File: src/rtl/baby_pkg.sv
// Shared types and geometry for the INIT splash scanner.
// Contents:
//   state_e  - controller states (idle / scanning / one-cycle done)
//   seg_e    - which 16-dot ROM segment of a line is being emitted
//   DOT_COLS, DOT_ROWS, DOT_SEGS - dot-matrix geometry
package baby_pkg;

  typedef enum logic [1:0] {
    StIdle,
    StScan,
    StDone
  } state_e;

  typedef enum logic [1:0] {
    SegLeft,
    SegCentre,
    SegRight
  } seg_e;

  localparam int unsigned DOT_COLS = 16;
  localparam int unsigned DOT_ROWS = 16;
  localparam int unsigned DOT_SEGS = 3;

endpackage

File: src/rtl/init_scan_ctrl.sv
// INIT splash scan controller.
// Walks a 48x16 dot image (three 16-dot ROM segments per line) out as a
// serial pixel stream with valid/ready handshake, repeating the image for
// HOLD_FRAMES frames (or fewer if skip is requested), then pulses done.
// Ports:
//   clk, reset                 - clock, synchronous active-high reset
//   start                      - one-cycle request to begin the splash (idle only)
//   skip                       - end the splash at the next frame boundary
//   dot_x, dot_y               - ROM column/row address (zero when not scanning)
//   pixell, pixelc, pixelr     - combinational ROM outputs per segment
//   pix_data, pix_valid        - serial dot and its valid flag
//   pix_ready                  - consumer accepts the current dot
//   line_start, frame_start    - first dot of a line / of a frame
//   busy, done                 - scanning / one-cycle completion pulse
module init_scan_ctrl
  import baby_pkg::*;
#(
  parameter int unsigned HOLD_FRAMES = 50,
  parameter logic        IDLE_PIX    = 1'b0
) (
  input  logic       clk,
  input  logic       reset,
  input  logic       start,
  input  logic       skip,
  output logic [3:0] dot_x,
  output logic [3:0] dot_y,
  input  logic       pixell,
  input  logic       pixelc,
  input  logic       pixelr,
  output logic       pix_data,
  output logic       pix_valid,
  input  logic       pix_ready,
  output logic       line_start,
  output logic       frame_start,
  output logic       busy,
  output logic       done
);

  localparam int unsigned FrameW = $clog2(HOLD_FRAMES + 1);
  localparam logic [FrameW-1:0] LastFrame = FrameW'(HOLD_FRAMES - 1);
  localparam logic [3:0] ColLast = 4'(DOT_COLS - 1);
  localparam logic [3:0] RowLast = 4'(DOT_ROWS - 1);

  state_e            state_q, state_d;
  logic [3:0]        x_q, x_d;
  logic [3:0]        y_q, y_d;
  seg_e              seg_q, seg_d;
  logic [FrameW-1:0] frame_q, frame_d;
  logic              skip_q, skip_d;

  logic scanning;
  logic accept;
  logic frame_end;
  logic seg_pix;

  assign scanning  = (state_q == StScan);
  assign accept    = scanning && pix_ready;
  assign frame_end = (x_q == ColLast) && (seg_q == SegRight) && (y_q == RowLast);

  always_comb begin
    state_d = state_q;
    x_d     = x_q;
    y_d     = y_q;
    seg_d   = seg_q;
    frame_d = frame_q;
    skip_d  = skip_q;
    unique case (state_q)
      StIdle: begin
        // Skip arriving with start belongs to no splash yet, so it is dropped.
        if (start) begin
          state_d = StScan;
          x_d     = '0;
          y_d     = '0;
          seg_d   = SegLeft;
          frame_d = '0;
          skip_d  = 1'b0;
        end
      end
      StScan: begin
        skip_d = skip_q | skip;
        if (accept) begin
          if (x_q != ColLast) begin
            x_d = x_q + 4'd1;
          end else begin
            x_d = '0;
            case (seg_q)
              SegLeft:   seg_d = SegCentre;
              SegCentre: seg_d = SegRight;
              default: begin
                seg_d = SegLeft;
                y_d   = y_q + 4'd1;
              end
            endcase
          end
          if (frame_end) begin
            frame_d = frame_q + 1'b1;
            // A skip seen on this very cycle still counts for this frame.
            if (skip_q || skip || (frame_q == LastFrame)) begin
              state_d = StDone;
            end
          end
        end
      end
      StDone:  state_d = StIdle;
      default: state_d = StIdle;
    endcase
  end

  always_ff @(posedge clk) begin
    if (reset) begin
      state_q <= StIdle;
      x_q     <= '0;
      y_q     <= '0;
      seg_q   <= SegLeft;
      frame_q <= '0;
      skip_q  <= 1'b0;
    end else begin
      state_q <= state_d;
      x_q     <= x_d;
      y_q     <= y_d;
      seg_q   <= seg_d;
      frame_q <= frame_d;
      skip_q  <= skip_d;
    end
  end

  // ROM is combinational, so the selected segment bit goes straight out.
  always_comb begin
    case (seg_q)
      SegLeft:   seg_pix = pixell;
      SegCentre: seg_pix = pixelc;
      default:   seg_pix = pixelr;
    endcase
  end

  assign busy        = scanning;
  assign pix_valid   = scanning;
  assign done        = (state_q == StDone);
  assign dot_x       = scanning ? x_q : 4'd0;
  assign dot_y       = scanning ? y_q : 4'd0;
  assign pix_data    = scanning ? seg_pix : IDLE_PIX;
  assign line_start  = scanning && (x_q == 4'd0) && (seg_q == SegLeft);
  assign frame_start = line_start && (y_q == 4'd0);

endmodule

File: config.mk
export PLATFORM = asap7
export DESIGN_NAME = init_scan_ctrl
export DESIGN_NICKNAME = d
export VERILOG_FILES = /design/src/rtl/baby_pkg.sv /design/src/rtl/init_scan_ctrl.sv
export SDC_FILE = /design/constraint.sdc
export NUM_CORES = 1
export LEC_CHECK = 0
export BUFFER_PORTS_ARGS = -buffer_cell BUFx2_ASAP7_75t_R
export CAP_MARGIN = 20
export CORE_ASPECT_RATIO = 1.2
export CORE_MARGIN = 1
export CORE_UTILIZATION = 51
export CORNER = TC
export CTS_CLUSTER_SIZE = 25
export DETAILED_ROUTE_END_ITERATION = 16
export GPL_ROUTABILITY_DRIVEN = 0
export GPL_TIMING_DRIVEN = 0
export PLACE_DENSITY = 0.77
export SYNTH_ARGS = -nofsm -noshare
export SYNTH_HDL_FRONTEND = slang
export SYNTH_SLANG_ARGS = --single-unit
File: constraint.sdc
# times in ps, capacitances in fF
create_clock -name clk -period 290 [get_ports clk]
set_clock_uncertainty 10 [all_clocks]
set_input_delay 29 -clock clk [delete_from_list [all_inputs] [get_ports clk]]
set_output_delay 29 -clock clk [all_outputs]
set_load 1 [all_outputs]
==> results of run 1 <==
## worst max path at each step
stage           start         end  slack [ps]
5_1_grt        x_q[3]  frame_q[4]         -22
4_1_cts        x_q[3]  frame_q[5]         -15
3_5_place_dp   x_q[0]  frame_q[5]         -40
3_3_place_gp   x_q[0]  frame_q[4]         -39
2_1_floorplan  x_q[0]  frame_q[4]         -21
6_report       x_q[3]  frame_q[4]         -15
## area by class of cell
| class | count | area, um2 |
|---|---|---|
| clock buffer | 4 | 0.423 |
| multi-input combinational | 105 | 11.1 |
| buffer | 9 | 0.904 |
| inverter | 22 | 1.05 |
| sequential | 19 | 5.55 |
| tap | 46 | 1.34 |
| fill | 192 | 9.52 |
| timing repair buffer | 45 | 3.63 |
## timing repair
action | in CTS | in global routing
pin swaps | 6 | 3
hold buffers | 1 | 0
setup endpoints to repair | 16 | 7
setup buffers | 11 | 12
endpoints found under the hold margin | 2 | 0
gates resized for setup | 8 | 4
## layer usage
metal  up-vias  wire length (um)  GRT usage [%]
M7           -                 0              0
M6           0                 0              0
M5           0                 7           1.78
M4          12                30           1.90
M3          83               215           17.4
M2         830               136           16.2
M1         643                 -              -
## registers in the layout, indices dropped and copies added (netlist names)
signal,cells
frame_q,6
seg_q,2
state_q,2
x_q,4
skip_q,1
y_q,4
## worst min-delay path, cell delays in order
cell	delay, ps
BUFx2	15
INVx1	10
OAI21x1	8
AND2x2	18
## kinds of logic after synthesis
| kind of cell | after synthesis | share of synthesized area (%) |
|---|---|---|
| compound gates | 30 | 20.3 |
| xor+xnor | 1 | 0.877 |
| buf+inv | 31 | 9.57 |
| flops | 19 | 30.3 |
| simple gates | 74 | 38.9 |
## power groups by stage
stage | sequential (W) | clock [W] | combinational (W)
after floorplan | 0.0000829 | 0 | 0.0000239
after global placement | 0.0000830 | 0 | 0.0000302
after detailed placement | 0.0000831 | 0 | 0.0000306
after CTS | 0.0000794 | 0.0000509 | 0.0000364
after global routing | 0.0000794 | 0.0000537 | 0.0000416
final | 0.0000794 | 0.0000504 | 0.0000395
## through the flow
stage / worst slack (ps) / setup TNS, ps / cell area [um2]
floorplan: -21.2 / -49.8 / 18.3
global placement: -38.8 / -161 / 21.2
detailed placement: -40.0 / -173 / 21.2
CTS: -15.0 / -52.6 / 22.8
global route: -22.3 / -101 / 24.0
finish: -14.7 / -44.9 / 24.0
## cell usage in the layout, fill, tap and decap left out
master and count:
BUFx2 29, BUFx3 24, INVx1 20, DFFHQNx1 18, NOR2x1 15, AND3x1 12, NAND2x1 7, OR3x1 7
AND4x1 6, OA211x2 6, AND2x2 6, OA21x2 6, AO21x1 6, OR4x1 5, OR5x1 5, BUFx6f 3
AND5x1 3, AOI211x1 3, OA31x2 3, AOI21x1 3, OAI21x1 3, NAND2x2 2, OR2x2 2, NOR3x1 2
INVx6 1, INVx2 1, BUFx4 1, NAND3x1 1, AND4x2 1, XNOR2x2 1, BUFx10 1, DFFHQNx2 1
==> flow_summary.yaml, run 1 <==
logic_synthesis:
  ys_types: 28
  synth-seq-area-share_pct: 30.3
  synth_common_cells: "INVx1, DFFHQNx1, NOR2x1"
  synth-async-reset-ratio_pct: 0
  synth_area_per_cell_um2: 0.118
  most_numerous_cell_in_the_yosys_netlist: "INVx1"
  synth_warnings: 1
  synth_cells: 155
  ys.flop_type: "DFFHQNx1"
  synth_top_area_share_pct: 30.3
  dominant_cells_by_area_after_synthesis: "DFFHQNx1, NOR2x1, AND3x1, INVx1, NAND2x1"
  yosys.area.top_type: "DFFHQNx1"
  synth_fp_nets: 163
  synth.cell_area_um2: 18.3
  synth-seq-cells: 19
layout:
  final_layout_size_suffix_gt1_share_pct: 43.1
  num-nets-final: 213
  final_util_pct: 71.6
  antennaDiodeCount: 0
  syn2layout_area_growth_pct: 31.3
  final_cell_count_no_fill: 250
global_route:
  vias_in_the_first_global_route: 1468
  grt_pass1_wl_um: 672
  grt_remaining_overflow: 0
  total_routing_usage_gr_pct: 7.80
  maximum_number_of_pins_on_one_net_before_global_route_repair: 12
job:
  cap_viol_max_count: 0
setup_path:
  path_class: "flip-flop to flip-flop"
  r2r_end: "frame_q[4]"
  critical_path.n_buffers_inverters: 1
  worst_path_max_delay_cell: "DFFHQNx1"
  critPathMaxStageDelay_ps: 68
  rr_worst_depth: 6
  crit_path_depth: 6
  worst_setup_path_start_kind: "flip-flop"
  required_ps: 318
  endpoint_kind: "flip-flop"
  critical_path.cell_chain: "OR4x1 -> OR5x1 -> AOI211x1 -> BUFx6f -> AND4x1 -> OA31x2"
  cp_max_fo: 8
  critical_path_s_top_delay_family: "simple AND/OR/NAND/NOR gates"
  cp_data_arrival_time_ps: 333
  reg2reg_from: "x_q[3]"
  reg2reg_setup_slack_ps: -15
die:
  die-width_um: 7.47
  standard_cell_core_area_um2: 33.5
  initial_core_util_pct: 54.5
  dieArea_um2: 63.9
  die_y_um: 8.56
  std_cell_rows: 23
  pin_count: 22
sta:
  clock.fmax_mhz: 3280
  minimum_period_implied_by_the_final_worst_setup_slack_ps: 305
  grt_setup_unrepaired: "true"
  hold_viol_final: 0
  maxSlewHeadroom_pct: 77.7
  slew_violations: 0
  setup_viol: 6
  layout_setup_ws_ps: -14.7
  fin_crit_sh_pct: 105
  finalHoldWorstSlack_ps: 5.21
  worst_pin_slew_ps: 71.3
worst_hold_path:
  min_delay_path_depth: 4
  hp-class: "input port to flip-flop"
  hp_start: "skip"
  destination_of_the_worst_hold_path: "skip_q"
clock_tree:
  cts.htree.levels: 1
  clock_sink_count: 19
  cts_tree: "built"
  clock_slew_at_reported_path_ffs_ps: 33
  clkLatencyLatePin_ps: 47
  tritoncts_buffer_count: 3
  cts-root-to-sink-buffers: 2
  cts-root-buf: "BUFx2"
pwr:
  power_leakage_nw: 23.2
  cellPowerDensity_nw_per_um2: 7050
  total_power_w: 0.000169
  power_switching_w: 0.0000464
  internal-power_w: 0.000123
  comb_power_share_pct: 23.3
  sequentialPowerShare_pct: 46.9
  clock_power_share_pct: 29.8
  ir_drop_v: 0.00508
  switching_share_pct: 27.4
detailed_routing:
  drc: 0
  detailroute.via_count: 1568
  wl_um: 390
  drtIter0Drc: 27
  first_pass_iters: 2
  drt_via_density: 6.27
  route.detailed.wl_per_inst_um: 1.56
  ant_nets: 0
placement:
  io_buffers: 21
  detailed_place_hpwl_um: 278
  dpl.cell_count: 222
run_status:
  result_of_the_run: "finished, violations left"
  failed_checks: "negative setup slack"
Note: power is estimated with default switching activity, not from simulation.
==> run 2, diff against run 1 <==
Settings changed: CORE_MARGIN 1 to 3, TNS_END_PERCENT set to 10.
==> run 2 against run 1 <==
The flow still finishes with violations (negative setup slack). Cell area is 0.73% lower. Utilization down 0.52 points. Non-clock buffer count is 2 lower. Wire length grew 14%. Total power up 0.33%. Via count decreased by 1.1%. Maximum frequency increased by 4.1%. Clock power rose by 2%. Setup slack gained 12 ps. Sequential cell count did not move. Critical endpoint unchanged.
==> flow_summary.yaml, run 2 (synthesis gave the netlist of run 1 again) <==
run_status:
  result_of_the_run: "finished, violations left"
  failed_checks: "negative setup slack"
pwr:
  power_leakage_nw: 22.9
  cellPowerDensity_nw_per_um2: 7130
  sequentialPowerShare_pct: 46.7
  power_switching_w: 0.0000476
  clock_power_share_pct: 30.3
  ir_drop_v: 0.00467
  internal-power_w: 0.000122
  switching_share_pct: 28.0
  comb_power_share_pct: 23.0
die:
  die-width_um: 11.5
  die_y_um: 12.6
  standard_cell_core_area_um2: 33.5
  initial_core_util_pct: 54.5
  dieArea_um2: 144
  pin_count: 22
  std_cell_rows: 23
setup_path:
  critical_path_s_top_delay_family: "simple AND/OR/NAND/NOR gates"
  cp_max_fo: 7
  critPathMaxStageDelay_ps: 56
  critical_path.cell_chain: "BUFx3 -> OR2x2 -> OR5x1 -> AOI211x1 -> BUFx6f -> AND4x1 -> OA31x2"
  path_class: "flip-flop to flip-flop"
  endpoint_kind: "flip-flop"
  required_ps: 316
  cp_data_arrival_time_ps: 318
  worst_path_max_delay_cell: "DFFHQNx1"
  critical_path.n_buffers_inverters: 2
  worst_setup_path_start_kind: "flip-flop"
clock_tree:
  cts.htree.levels: 1
  cts-root-buf: "BUFx2"
  clock_sink_count: 19
  clkLatencyLatePin_ps: 48
  cts-root-to-sink-buffers: 2
  clock_slew_at_reported_path_ffs_ps: 38
  cts_tree: "built"
  tritoncts_buffer_count: 3
detailed_routing:
  drtIter0Drc: 56
  drt_via_density: 6.25
  wl_um: 444
  wl_m2_um: 164
  drc: 0
  top_metal_used: "M5"
  dr_wl_m4_um: 32
  m3_length_um: 235
  ant_nets: 0
  route.detailed.wl_per_inst_um: 1.79
  detailroute.via_count: 1550
  first_pass_iters: 2
layout:
  layout.cells.most_common: "BUFx2"
  final_layout_fill_cell_count: 188
  largest_register: "frame_q"
  antennaDiodeCount: 0
  mostFrequentLayoutCells: "BUFx2, BUFx3, INVx1, DFFHQNx1, NOR2x1"
  area.sequential_um2: 5.54
  largestRegisters: "frame_q x6, x_q x4, y_q x4"
  post-route-cell-area_um2: 23.8
  multi_input_comb_area_um2: 11.1
  syn2layout_area_growth_pct: 30.4
  largest_register_ff_count: 6
  final_layout_size_suffix_gt1_share_pct: 42.1
  num-nets-final: 211
  final_util_pct: 71.1
job:
  cap_viol_max_count: 0
global_route:
  grt_pass1_wl_um: 697
  total_routing_usage_gr_pct: 3.56
  vias_in_the_first_global_route: 1497
  maximum_number_of_pins_on_one_net_before_global_route_repair: 12
  grt_remaining_overflow: 0
sta:
  clock.fmax_mhz: 3420
  worst_pin_slew_ps: 71.6
  layout_setup_ws_ps: -2.54
  maxSlewHeadroom_pct: 77.6
  grt_setup_unrepaired: "true"
  hold_viol_final: 0
  fin_crit_sh_pct: 101
  setup_total_negative_slack_ps: -7.03
  setup_viol: 4
  minimum_period_implied_by_the_final_worst_setup_slack_ps: 293
  slew_violations: 0
placement:
  io_buffers: 21
  post_dp_cell_area_um2: 21.2
  detailed_place_hpwl_um: 320
  pre_cts_worst_setup_slack_ps: -39.2
worst_hold_path:
  hp-class: "input port to flip-flop"
run 2: cell types whose count changed in the layout (fill, tap and decap cells not counted):
cell	delta
BUFx2	-1
BUFx3	-1
DFFHQNx1	+1
DFFHQNx2	-1
run 2: tightest hold or removal path, cell delays in order:
cell     delay, ps
BUFx2           15
INVx1           10
OAI21x1          8
AND2x2          18
run 2: power by group through the flow:
stage	clock network, W	logic, W	registers (W)
finish	0.0000515	0.0000390	0.0000793
global route	0.0000532	0.0000408	0.0000793
CTS	0.0000511	0.0000363	0.0000793
detailed placement	0	0.0000308	0.0000830
global placement	0	0.0000305	0.0000830
floorplan	0	0.0000239	0.0000829
run 2: layer usage:
layer / vias up / GRT usage, %
M1: 639 / -
M2: 830 / 7.16
M3: 69 / 7.82
M4: 12 / 1.03
M5: 0 / 1.01
M6: 0 / 0
M7: - / 0
run 2: cell type report:
type,instances,share of cell area (%)
plain buffers,9,3.55
clock buffers,4,1.77
inverters,22,4.40
multi-input cells,105,46.6
flip-flops and latches,19,23.2
well taps,46,5.63
repair buffers,43,14.8
run 2: through the flow:
step | power, W | hold WS (ps) | instances
final | 0.000170 | 4.20 | 248
after CTS | 0.000167 | 4.85 | 244
after floorplan | 0.000107 | 31.9 | 155
after global placement | 0.000114 | 56.4 | 222
after global routing | 0.000173 | 3.90 | 248
after detailed placement | 0.000114 | 56.8 | 222
run 2: repair_timing:
action,4_1_cts,5_1_grt
hold endpoints to repair,1,0
endpoints found under the setup margin,16,7
setup buffers,17,4
pin swaps,5,3
resized for setup,7,4
hold buffers,1,0
run 2: final timing paths:
path	endpoint	slack, ps	depth (start not counted)	startpoint
hold reg to reg	skip_q	56	2	skip_q
setup / recovery	frame_q[4]	-3	7	seg_q[1]
hold / removal	skip_q	4	4	skip
setup reg to reg	frame_q[4]	-3	7	seg_q[1]
==> run 3, diff against run 2 <==
Settings changed: BUFFER_PORTS_ARGS -buffer_cell BUFx2_ASAP7_75t_R to -buffer_cell BUFx3_ASAP7_75t_R, RECOVER_POWER set to 25.
==> run 3 against run 2 <==
The flow still finishes with violations (negative setup slack). Critical path depth fell by 1. Clock-buffer cell count unchanged. First-iteration DRC count is 8.9% higher. Largest cell class unchanged. Largest power group unchanged. Critical path type unchanged.
==> flow_summary.yaml, run 3 (synthesis gave the netlist of run 1 again) <==
run_status:
  result_of_the_run: "finished, violations left"
  failed_checks: "negative setup slack"
setup_path:
  rr_worst_depth: 6
  reg2reg_from: "x_q[2]"
  path_class: "flip-flop to flip-flop"
  worst_setup_path_start_kind: "flip-flop"
  critical_path.n_buffers_inverters: 1
  cp_max_fo: 7
  startpoint: "x_q[2]"
  critPathMaxStageDelay_ps: 61
  endpoint_kind: "flip-flop"
  crit_path_depth: 6
  r2r_end: "frame_q[5]"
  setup.worst_path.end: "frame_q[5]"
  required_ps: 316
  worst_path_max_delay_cell: "DFFHQNx1"
  cp_data_arrival_time_ps: 322
  critical_path.cell_chain: "OR4x1 -> OR5x1 -> AOI211x1 -> BUFx6f -> AND4x1 -> OA31x2"
  reg2reg_setup_slack_ps: -6
  critical_path_s_top_delay_family: "simple AND/OR/NAND/NOR gates"
layout:
  layout.cells.most_common: "BUFx3"
  syn2layout_area_growth_pct: 28.6
  largest_register: "frame_q"
  mostFrequentLayoutCells: "BUFx3, INVx1, DFFHQNx1, NOR2x1, AND3x1"
  final_layout_size_suffix_gt1_share_pct: 40.7
  largest_register_ff_count: 6
  antennaDiodeCount: 0
  num-nets-final: 208
  largestRegisters: "frame_q x6, x_q x4, y_q x4"
  post-route-cell-area_um2: 23.5
  final_util_pct: 70.1
detailed_routing:
  drtIter0Drc: 61
  first_pass_iters: 2
  drt_via_density: 6.34
  wl_um: 423
  drc: 0
  route.detailed.wl_per_inst_um: 1.73
  detailroute.via_count: 1554
  ant_nets: 0
clock_tree:
  clock_sink_count: 19
  clkLatencyLatePin_ps: 46
  cts.htree.levels: 1
  cts_tree: "built"
  tritoncts_buffer_count: 3
  clock_slew_at_reported_path_ffs_ps: 33
  cts-root-to-sink-buffers: 2
  cts-root-buf: "BUFx2"
die:
  standard_cell_core_area_um2: 33.5
  initial_core_util_pct: 54.5
  std_cell_rows: 23
  die-width_um: 11.5
  pin_count: 22
  dieArea_um2: 144
  die_y_um: 12.6
global_route:
  grt.m3_usage_pct: 7.25
  maximum_number_of_pins_on_one_net_before_global_route_repair: 11
  grt_use_m2_pct: 6.96
  grt_remaining_overflow: 0
  grt_pass1_wl_um: 661
  total_routing_usage_gr_pct: 3.43
  grt_busiest_layer: "M3"
  grt_use_m4_pct: 1.35
  vias_in_the_first_global_route: 1413
sta:
  maxSlewHeadroom_pct: 77.9
  worst_pin_slew_ps: 70.7
  layout_setup_ws_ps: -6.49
  finalHoldWorstSlack_ps: 4.15
  minimum_period_implied_by_the_final_worst_setup_slack_ps: 296
  grt_setup_unrepaired: "true"
  slew_violations: 0
  setup_viol: 4
  hold_viol_final: 0
  clock.fmax_mhz: 3370
  fin_crit_sh_pct: 102
pwr:
  power_switching_w: 0.0000448
  clock_power_share_pct: 24.7
  internal-power_w: 0.000111
  power_leakage_nw: 22.7
  sequentialPowerShare_pct: 51.0
  switching_share_pct: 28.8
  comb_power_share_pct: 24.2
  cellPowerDensity_nw_per_um2: 6610
  ir_drop_v: 0.00398
placement:
  io_buffers: 21
  pre_cts_worst_setup_slack_ps: -39.7
  post_dp_cell_area_um2: 21.5
  detailed_place_hpwl_um: 315
worst_hold_path:
  hp-class: "input port to flip-flop"
job:
  cap_viol_max_count: 0
==> run 3: cell types whose count changed in the layout (fill, tap and decap cells not counted) <==
cell,change
BUFx3,+17
BUFx2,-17
NAND2x2,-1
INVx6,-1
BUFx10,-1
INVx4,+1
BUFx6f,-2
NAND2x1,+1
==> run 3: metal layers <==
metal | part of all wire [%] | wire [um]
M3 | 52 | 219
M4 | 9.0 | 38
M5 | 2.8 | 12
M7 | 0 | 0
M2 | 36 | 154
M6 | 0 | 0
==> run 3: repair_timing <==
item,CTS,global route
endpoints found under the setup margin,16,6
setup buffers,16,2
cloned,0,0
pin swaps,6,1
endpoints found under the hold margin,2,0
hold buffers,1,0
resized for setup,6,0
==> run 3: area by class of cell <==
type / instances / area, um2
Clock buffer: 4 / 0.292
Buffer: 9 / 0.773
Multi-Input combinational cell: 105 / 11.1
Timing Repair Buffer: 40 / 3.48
Tap cell: 46 / 1.34
Sequential cell: 19 / 5.54
Fill cell: 198 / 10.0
Inverter: 22 / 1.02
==> run 3: worst min-delay path by stage <==
stage | startpoint | cells past startpoint | to
after floorplan | reset | 2 | state_q[1]
after global placement | reset | 3 | state_q[1]
after detailed placement | reset | 3 | state_q[1]
after CTS | skip | 4 | skip_q
after global routing | skip | 4 | skip_q
final | skip | 4 | skip_q
==> run 3: worst reg2reg max path, delay by kind of cell, from the launching register on <==
kind | cells | stage delay, ps
buffers and inverters | 1 | 29
and+or+nand+nor | 3 | 130
AOI/OAI and AO/OA | 2 | 57
DFF | 1 | 61
==> run 3: metrics by stage <==
step | TNS [ps] | cells | total power [W]
after floorplan | -50.2 | 155 | 0.000107
after global placement | -158 | 222 | 0.000115
after detailed placement | -161 | 222 | 0.000115
after CTS | -13.6 | 243 | 0.000155
after global routing | -53.5 | 245 | 0.000160
final | -18.4 | 245 | 0.000155
==> run 3: power groups by stage <==
stage / Sequential [W] / Clock, W / Combinational, W
global placement: 0.0000830 / 0 / 0.0000318
finish: 0.0000793 / 0.0000385 / 0.0000377
floorplan: 0.0000829 / 0 / 0.0000239
detailed placement: 0.0000831 / 0 / 0.0000323
CTS: 0.0000794 / 0.0000386 / 0.0000370
global route: 0.0000793 / 0.0000414 / 0.0000394
